<file path="src/rtl/ext_aw_arbiter_ipa.sv">
// Round-robin arbiter that shares one AXI AW channel between N_MST requesters.
// It keeps an in-order W-route FIFO and prepends the requester index to the outgoing ID.
module ext_aw_arbiter_ipa #(
    parameter int N_MST      = 4,
    parameter int ID_WIDTH   = 4,
    parameter int ADDR_WIDTH = 32,
    parameter int USER_WIDTH = 6,
    parameter int WQ_DEPTH   = 4,
    parameter int IW         = $clog2(N_MST),
    parameter int PW         = 29 + ADDR_WIDTH + USER_WIDTH
) (
    input  logic                      clk_i,
    input  logic                      rst_i,
    input  logic [N_MST-1:0]          slave_valid_i,
    input  logic [N_MST*PW-1:0]       slave_payload_i,
    input  logic [N_MST*ID_WIDTH-1:0] slave_id_i,
    output logic [N_MST-1:0]          slave_ready_o,
    output logic                      master_valid_o,
    output logic [PW-1:0]             master_payload_o,
    output logic [IW+ID_WIDTH-1:0]    master_id_o,
    input  logic                      master_ready_i,
    output logic [IW-1:0]             w_sel_o,
    output logic                      w_sel_valid_o,
    input  logic                      w_last_done_i,
    output logic                      w_pop_err_o
);
    localparam int QW = $clog2(WQ_DEPTH);
    localparam int CW = QW + 1;

    typedef enum logic {
        ST_IDLE   = 1'b0,
        ST_LOCKED = 1'b1
    } state_t;

    state_t              r_state;
    logic [IW-1:0]       r_grant;
    logic [IW-1:0]       r_rr_ptr;
    logic [IW-1:0]       r_fifo [WQ_DEPTH];
    logic [QW-1:0]       r_wr_ptr;
    logic [QW-1:0]       r_rd_ptr;
    logic [CW-1:0]       r_count;

    logic                w_any;
    logic [IW-1:0]       w_winner;
    logic [IW-1:0]       w_cand;
    logic                w_push;
    logic                w_pop;
    logic                w_empty;
    logic                w_space;

    function automatic logic [IW-1:0] f_next_idx(input logic [IW-1:0] idx);
        if (idx == IW'(N_MST - 1)) begin
            return '0;
        end else begin
            return idx + IW'(1);
        end
    endfunction

    assign w_empty = (r_count == CW'(0));
    assign w_space = (r_count < CW'(WQ_DEPTH));
    assign w_push  = (r_state == ST_LOCKED) && master_ready_i;
    assign w_pop   = w_last_done_i && !w_empty;

    // Cyclic search for the first valid requester at or after the round-robin pointer.
    always_comb begin
        w_any    = 1'b0;
        w_winner = '0;
        w_cand   = '0;
        for (int i = 0; i < N_MST; i++) begin
            w_cand = IW'((int'(r_rr_ptr) + i) % N_MST);
            if (!w_any && slave_valid_i[w_cand]) begin
                w_any    = 1'b1;
                w_winner = w_cand;
            end else begin
                w_any    = w_any;
            end
        end
    end

    // Arbitration FSM: the grant is held from selection until the AW handshake.
    always_ff @(posedge clk_i) begin
        if (rst_i) begin
            r_state  <= ST_IDLE;
            r_grant  <= '0;
            r_rr_ptr <= '0;
        end else begin
            case (r_state)
                ST_IDLE: begin
                    if (w_any && w_space) begin
                        r_grant <= w_winner;
                        r_state <= ST_LOCKED;
                    end
                end
                ST_LOCKED: begin
                    if (master_ready_i) begin
                        r_rr_ptr <= f_next_idx(r_grant);
                        r_state  <= ST_IDLE;
                    end
                end
                default: r_state <= ST_IDLE;
            endcase
        end
    end

    // W-route FIFO; at most one grant is in flight, so a push cannot overflow.
    always_ff @(posedge clk_i) begin
        if (rst_i) begin
            r_wr_ptr <= '0;
            r_rd_ptr <= '0;
            r_count  <= '0;
        end else begin
            if (w_push) begin
                r_fifo[r_wr_ptr] <= r_grant;
                r_wr_ptr         <= r_wr_ptr + QW'(1);
            end
            if (w_pop) begin
                r_rd_ptr <= r_rd_ptr + QW'(1);
            end
            case ({w_push, w_pop})
                2'b10:   r_count <= r_count + CW'(1);
                2'b01:   r_count <= r_count - CW'(1);
                default: r_count <= r_count;
            endcase
        end
    end

    // Only the locked requester sees AWREADY.
    always_comb begin
        slave_ready_o = '0;
        if (r_state == ST_LOCKED) begin
            slave_ready_o[r_grant] = master_ready_i;
        end else begin
            slave_ready_o = '0;
        end
    end

    assign master_valid_o   = (r_state == ST_LOCKED);
    assign master_payload_o = slave_payload_i[int'(r_grant)*PW +: PW];
    assign master_id_o      = {r_grant, slave_id_i[int'(r_grant)*ID_WIDTH +: ID_WIDTH]};
    assign w_sel_o          = w_empty ? '0 : r_fifo[r_rd_ptr];
    assign w_sel_valid_o    = !w_empty;
    assign w_pop_err_o      = w_last_done_i && w_empty;

endmodule

</file>
<file path="config.mk">
export PLATFORM = ihp-sg13g2
export DESIGN_NAME = ext_aw_arbiter_ipa
export DESIGN_NICKNAME = d
export VERILOG_FILES = /design/src/rtl/ext_aw_arbiter_ipa.sv
export SDC_FILE = /design/constraint.sdc
export NUM_CORES = 1
export LEC_CHECK = 0
export ABC_AREA = 1
export BUFFER_PORTS_ARGS = -buffer_cell sg13g2_buf_4
export CAP_MARGIN = 20
export CORE_UTILIZATION = 34
export DETAILED_ROUTE_END_ITERATION = 10
export PLACE_DENSITY = 0.76
export SETUP_SLACK_MARGIN = 0.15
export SKIP_LAST_GASP = 1
export SLEW_MARGIN = 15
export SYNTH_ARGS = -nofsm -noshare
export SYNTH_HDL_FRONTEND = slang
export SYNTH_SLANG_ARGS = --single-unit
export TNS_END_PERCENT = 100
</file>
<file path="constraint.sdc">
create_clock -name clk_i -period 1.7 [get_ports clk_i]
set_clock_uncertainty 0.05 [all_clocks]
set_input_delay 0.085 -clock clk_i [delete_from_list [all_inputs] [get_ports clk_i]]
set_output_delay 0.085 -clock clk_i [all_outputs]
set_load 0.02 [all_outputs]
</file>
**After elaboration in Yosys (flattened, before gate mapping)**

Memory sizes are Yosys's and may differ from the RTL's. A register that Yosys moved wholly into a read port is not among the register bits.
Index checks and enable logic that the tools add are counted.

- Register bits after elaboration: 12
- RAM bits: 8
- Input port bits: 292
- Output and inout port bits: 82
- Logic and storage cells: 76
- Memories kept: 1

Memory list:

| memory | words | width | read ports | clocked after memory_dff | wr ports | RTL line | source |
|---|---|---|---|---|---|---|---|
| r_fifo | 4 | 2 | 1 | 1 | 1 | 38 | `logic [IW-1:0] r_fifo [WQ_DEPTH];` |

- Add/subtract/negate cells: 8
- Multiply operators: 1
- Order comparisons: 7
- Eq/ne operators: 3
- Shifts and indexed selects: 2
- Multiplexer cells: 30
- Bitwise gates (word level): 2
- Reductions and logical operators: 16

Operators by type and width:

| operator | count |
|---|---|
| $shiftx 268x10->67 | 1 |
| $mux 2 | 8 |
| $shiftx 16x5->4 | 1 |
| $lt 2x3->1 const B | 5 |
| $mux 1 | 14 |
| $mul 2x7->9 const B | 1 |
| $add 2x1->2 const B | 4 |
| $bmux 1 s2 | 4 |
| $logic_and 1x1->1 | 8 |
| $pmux 3 s2 | 1 |
| $add 2x2->2 const B | 2 |
| $and 4x4->4 | 1 |
| $eq 2x2->1 const B | 2 |
| $logic_not 1->1 | 4 |
| $mux 4 | 1 |
| $reduce_and 2->1 | 2 |
| $add 3x1->3 const B | 1 |
| $logic_not 3->1 | 1 |
| $lt 3x3->1 const B | 1 |
| $sub 3x1->3 const B | 1 |
| $demux 1 s2 | 1 |
| $eq 2x1->1 const B | 1 |
| $ge 2x1->1 const B | 1 |
| $pmux 1 s2 | 1 |
| 2 further kinds | 2 |

**Longest topological paths before layout**

- Depth in word-level cells: 15
- Gate-level depth with buffers: 10
- Mapped depth without buffers: 10

**Worst setup path before layout**

OpenSTA, ideal clock, no wires.

- Path kind: register to register
- Start: register r_grant[0]
- End: register r_rr_ptr[1]
- Setup time: 0.126 ns
- Arrival time: 0.853 ns
- Required time: 1.524 ns
- Slack: 0.671 ns
- Cell stages (with the launch flop): 5
- Path buffers: 0
- Clock period less this slack: 1.029 ns
- Path through: dfrbpq_1 inv_1 nor3_1 nor2_1 a21oi_1

- Cells in the longest elaborated chain, start to end: 2
- Elaborated cells between the ends (all ways): 3
- Those cells by class: add/sub: 1; eq/ne: 1; mux: 1

Ends and longest elaborated chain:

| item | RTL line | source |
|---|---|---|
| from (decl) | 36 | `logic [IW-1:0] r_grant;` |
| from (signal assigned) | 90 | `r_grant <= w_winner;` |
| $add 2x1->2 or $eq 2x2->1 (tied branches) | 55, 52 |  |
| $mux 2 * | 52 | `if (idx == IW'(N_MST - 1)) begin` |
| to (signal assigned) | 96 | `r_rr_ptr <= f_next_idx(r_grant);` |
| to (decl) | 37 | `logic [IW-1:0] r_rr_ptr;` |

Mark *: on every way between the ends. The rest lies on a longest branch, timed or not.
A chain may end at the register's enable or synchronous reset.

**Final worst setup path**

- Start: register r_grant[0]
- End: output master_payload_o[66]

- Cells in the longest elaborated chain, start to end: 2

Ends and longest elaborated chain:

| item | RTL line | source |
|---|---|---|
| $mul 2x7->9 | 138 | `assign master_payload_o = slave_payload_i[int'(r_grant)*PW +: PW];` |
| $shiftx 268x10->67 | 138 |  |
| to (decl) | 19 | `output logic [PW-1:0] master_payload_o,` |

Every way passes these cells.

==> results.md <==
Die:
- For this configuration, the core starts out at a cell density of 35.7%.
- The floorplan step set the die width to 154 um.
- The floorplan step defined a die boundary enclosing 23,600 um2.
- The floorplan step set the die height to 154 um.
- The number of top-level design ports is 374.
- The core region is 13,400 um2.
- The design received a total of 0 well taps at floorplan.
- After floorplanning, the core was divided into 30 placement rows.

Routing:
- The remaining antenna violation count after routing is 0.
- For this run, design rule violations remaining after detail routing come to 0.
- Before antenna repair, the detailed router went through 5 iterations.
- The violation count after the first detailed-routing iteration is 437.
- Dividing the detail-routed wire length by the instance count gives 38.4 um.
- The overall via count from detail_route is 5,185.
- The via density per instance is 6.11.
- The aggregate routed wire length is 32,600 um.

Timing:
- Of the available clock period, the critical path in the final layout requires 84.9%.
- The headroom to the max-slew limit is 91.9%.
- The count of final setup violators is 0.
- At the pin with the least slew margin, the transition time is 0.204 ns.
- The number of pins with negative max-slew slack in the final report came to 0.
- The count of final hold-check violations is 0.
- Summed over all failing endpoints, the final setup total negative slack is 0 ns.
- The max-fanout violation count is 0.
- Setup repair after global routing left no endpoint under its margin.
- The final setup slack of the worst path is 0.257 ns.
- For this run, the top clock speed supported by timing is 0.693 GHz.
- The minimum clock period after layout is 1.44 ns.

Layout:
- The area growth from synthesis to layout is 120%.
- The layout net count is 1,141.
- The multi-input combinational cells in the finished layout cover a total of 3200 um2.
- Cells with a size suffix above 1 make up 48.8% of the layout.
- The number of antenna diodes in the final layout is 0.
- Registers take 1080 um2.
- The number of fill cells is 595.
- The finished layout holds 849 standard cells, fillers aside.

Logic synthesis:
- In the synthesized netlist, the number of instances is 430.
- After synthesis the cells add up to 4780 um2.
- Post-synthesis, Yosys gives the total cell area as 4770 um2.
- Summed over its instances, the top area cell type makes up 32.3% of the synthesized netlist area.
- The average instance area after synthesis is 11.1 um2.
- The post-synthesis sequential element count is 22.
- Sorting the synthesized cells by area gives the leading types as a22oi_1, dfrbpq_1, nand2_1.
- By count the netlist is led by a22oi_1, nand2_1, nor2_1.
- The number of distinct library cells after synthesis is 24.
- Of all cell types, the one taking the most synthesized area is a22oi_1.
- By instance count, the leading cell after synthesis is a22oi_1.
- For this run, the leading register cell type out of synthesis is dfrbpq_1.
- The number of warnings issued by yosys is 1.
- After synthesis, flip-flops and latches occupy 22.6% of the total area.

Clock tree:
- The CTS tree is done.
- The clock slew seen by the registers of the worst setup and hold paths is 0.05 ns.
- The cell chosen for the clock root is buf_4.
- The later pin in the worst-skew pair is clocked with a latency of 0.19 ns.
- The level count of the clock H-tree is 2.
- The worst-case clock buffer depth is 2.
- The number of buffers added by the clock tree synthesis step is 5.
- The tree built by TritonCTS fans out to 22 sinks.

Critical path:
- The largest fanout of any net on the critical path is 8.
- The nature of the critical path endpoint is an output port.
- By startpoint and endpoint, the worst setup path is classified as flop to output port.
- The critical path startpoint category is a flop.
- The worst endpoint required time is 1.56 ns.
- The signal arrival time at the worst endpoint is 1.31 ns.

Pwr:
- Of the total power, the clock network draws 4.7%.
- The peak supply drop is 9810 uV.
- The internal power is 0.00272 W.
- For this design the ratio of total power to cell area is 473 nW/um2.
- Summed over all cells, the static leakage comes to 296 nW.
- For this design the total switching power over the nets is 0.00226 W.
- Per report_power, the sequential group accounts for 18.7% of the total.
- The net switching share of the total power is 45.4%.
- The share of power burned in combinational logic is 76.6%.

Placed design:
- At the end of routability-driven placement, the weighted congestion stood at 0.754.
- The post-DP HPWL is 29,800 um.
- The total of buffers placed on input and output ports is 373.
- The number of placed cells counting well taps is 842.
- The worst setup slack before clock tree synthesis is 0.363 ns.

Global routing:
- The number of global-route vias before repair is 5,179.
- Entering global routing, the biggest net connects 9 pins.
- The overall track demand over capacity in global routing is 18.1%.
- The first global-routing pass estimated 45,100 um of wire.
- The total overflow left after global routing is 0.
- The number of antenna violations at the first check in global routing was 0.

Hold path:
- The kind of path behind the tightest hold check is input port to flop.

Job:
- The tool flagged a number of max-cap violations equal to 0.

Run status:
- The run finished with clean final reports.
==> sequential cells by signal (all words and copies together), names as in the netlist, named ones only <==
register        flops
master_valid_o      1
r_rd_ptr            2
r_fifo              8
r_grant             2
r_wr_ptr            2
r_count             3
r_rr_ptr            2
==> area by class of cell <==
| class | instances | share of cell area, % |
|---|---|---|
| tie | 22 | 1.52 |
| multi-input combinational | 345 | 30.5 |
| sequential | 22 | 10.3 |
| clock inverter | 2 | 0.104 |
| clock buffer | 5 | 0.691 |
| timing repair buffer | 427 | 55.5 |
| inverter | 26 | 1.47 |
==> critical path: stages, from the launching register on <==
cell and delay [ns]:
dfrbpq_2 0.23, inv_2 0.10, nor2_1 0.10, buf_2 0.15, buf_1 0.22, a22oi_1 0.13
nand2_1 0.07, buf_4 0.11
==> kinds of logic (layout without fill, tap and decap cells) <==
kind of cell / after synthesis / count (layout) / synth area share, %
other: 1 / 22 / 0.152
and+or+nand+nor: 172 / 172 / 28.2
AOI/OAI and AO/OA: 170 / 170 / 37.7
xor gates and xnor gates: 3 / 3 / 0.913
buffers and inverters: 62 / 460 / 10.5
DFF: 22 / 22 / 22.6
==> power by group through the flow <==
| stage | Clock [W] | Sequential, W | Combinational (W) |
|---|---|---|---|
| 2_1_floorplan | 0 | 0.000926 | 0.00179 |
| 3_3_place_gp | 0 | 0.000932 | 0.00366 |
| 3_5_place_dp | 0 | 0.000936 | 0.00373 |
| 4_1_cts | 0.000234 | 0.000928 | 0.00375 |
| 5_1_grt | 0.000257 | 0.000942 | 0.00403 |
| 6_report | 0.000234 | 0.000930 | 0.00381 |
==> what timing repair did <==
item | in CTS | in global routing
cloned | 0 | 0
setup buffers | 0 | 0
setup endpoints to repair | 1 | 56
hold buffers | 0 | 0
gates resized for setup | 1 | 9
==> metrics by stage <==
step / total power (W) / hold WS (ns) / area (um2) / utilization (%)
detailed placement: 0.00467 / 0.208 / 10400 / 77.7
finish: 0.00497 / 0.00253 / 10500 / 78.5
CTS: 0.00491 / 0.00287 / 10500 / 78.3
global placement: 0.00459 / 0.200 / 10400 / 77.7
floorplan: 0.00272 / 0.209 / 4930 / -
global route: 0.00523 / 0.00147 / 10500 / 78.5
==> cells in the final DEF (no fill, tap or decap), drive strengths merged <==
master  netlist  final
xnor2         1      1
tiehi         1     22
a21oi        10     10
dfrbpq       22     22
xor2          2      2
a21o          1      1
buf          36    432
nor2         31     31
and3          1      1
a22oi       142    142
nand2b        4      4
inv          26     28
nor2b         2      2
nand3         8      8
nand2       115    115
nand3b        1      1
o21ai        17     17
nor3         10     10
==> layer usage <==
layer	vias up	global-route usage (%)	share of wire, %	wire length, um
Metal5	-	0.180	0.66	216
Metal4	20	1.78	7.3	2380
Metal3	308	29.8	46	14900
Metal2	2456	42.3	46	15100
Metal1	2401	-	-	-
==> worst paths after layout <==
check / endpoint / depth (start not counted) / start / slack (ns)
setup / recovery: master_payload_o[66] / 7 / r_grant[0] / 0.26
hold / removal: r_rd_ptr[1] / 2 / rst_i / 0.003
setup reg to reg: r_grant[1] / 10 / r_rr_ptr[0] / 0.44
hold reg to reg: r_fifo[1][0] / 2 / r_fifo[1][0] / 0.25
No activity file was read; power rests on OpenSTA's default activity.
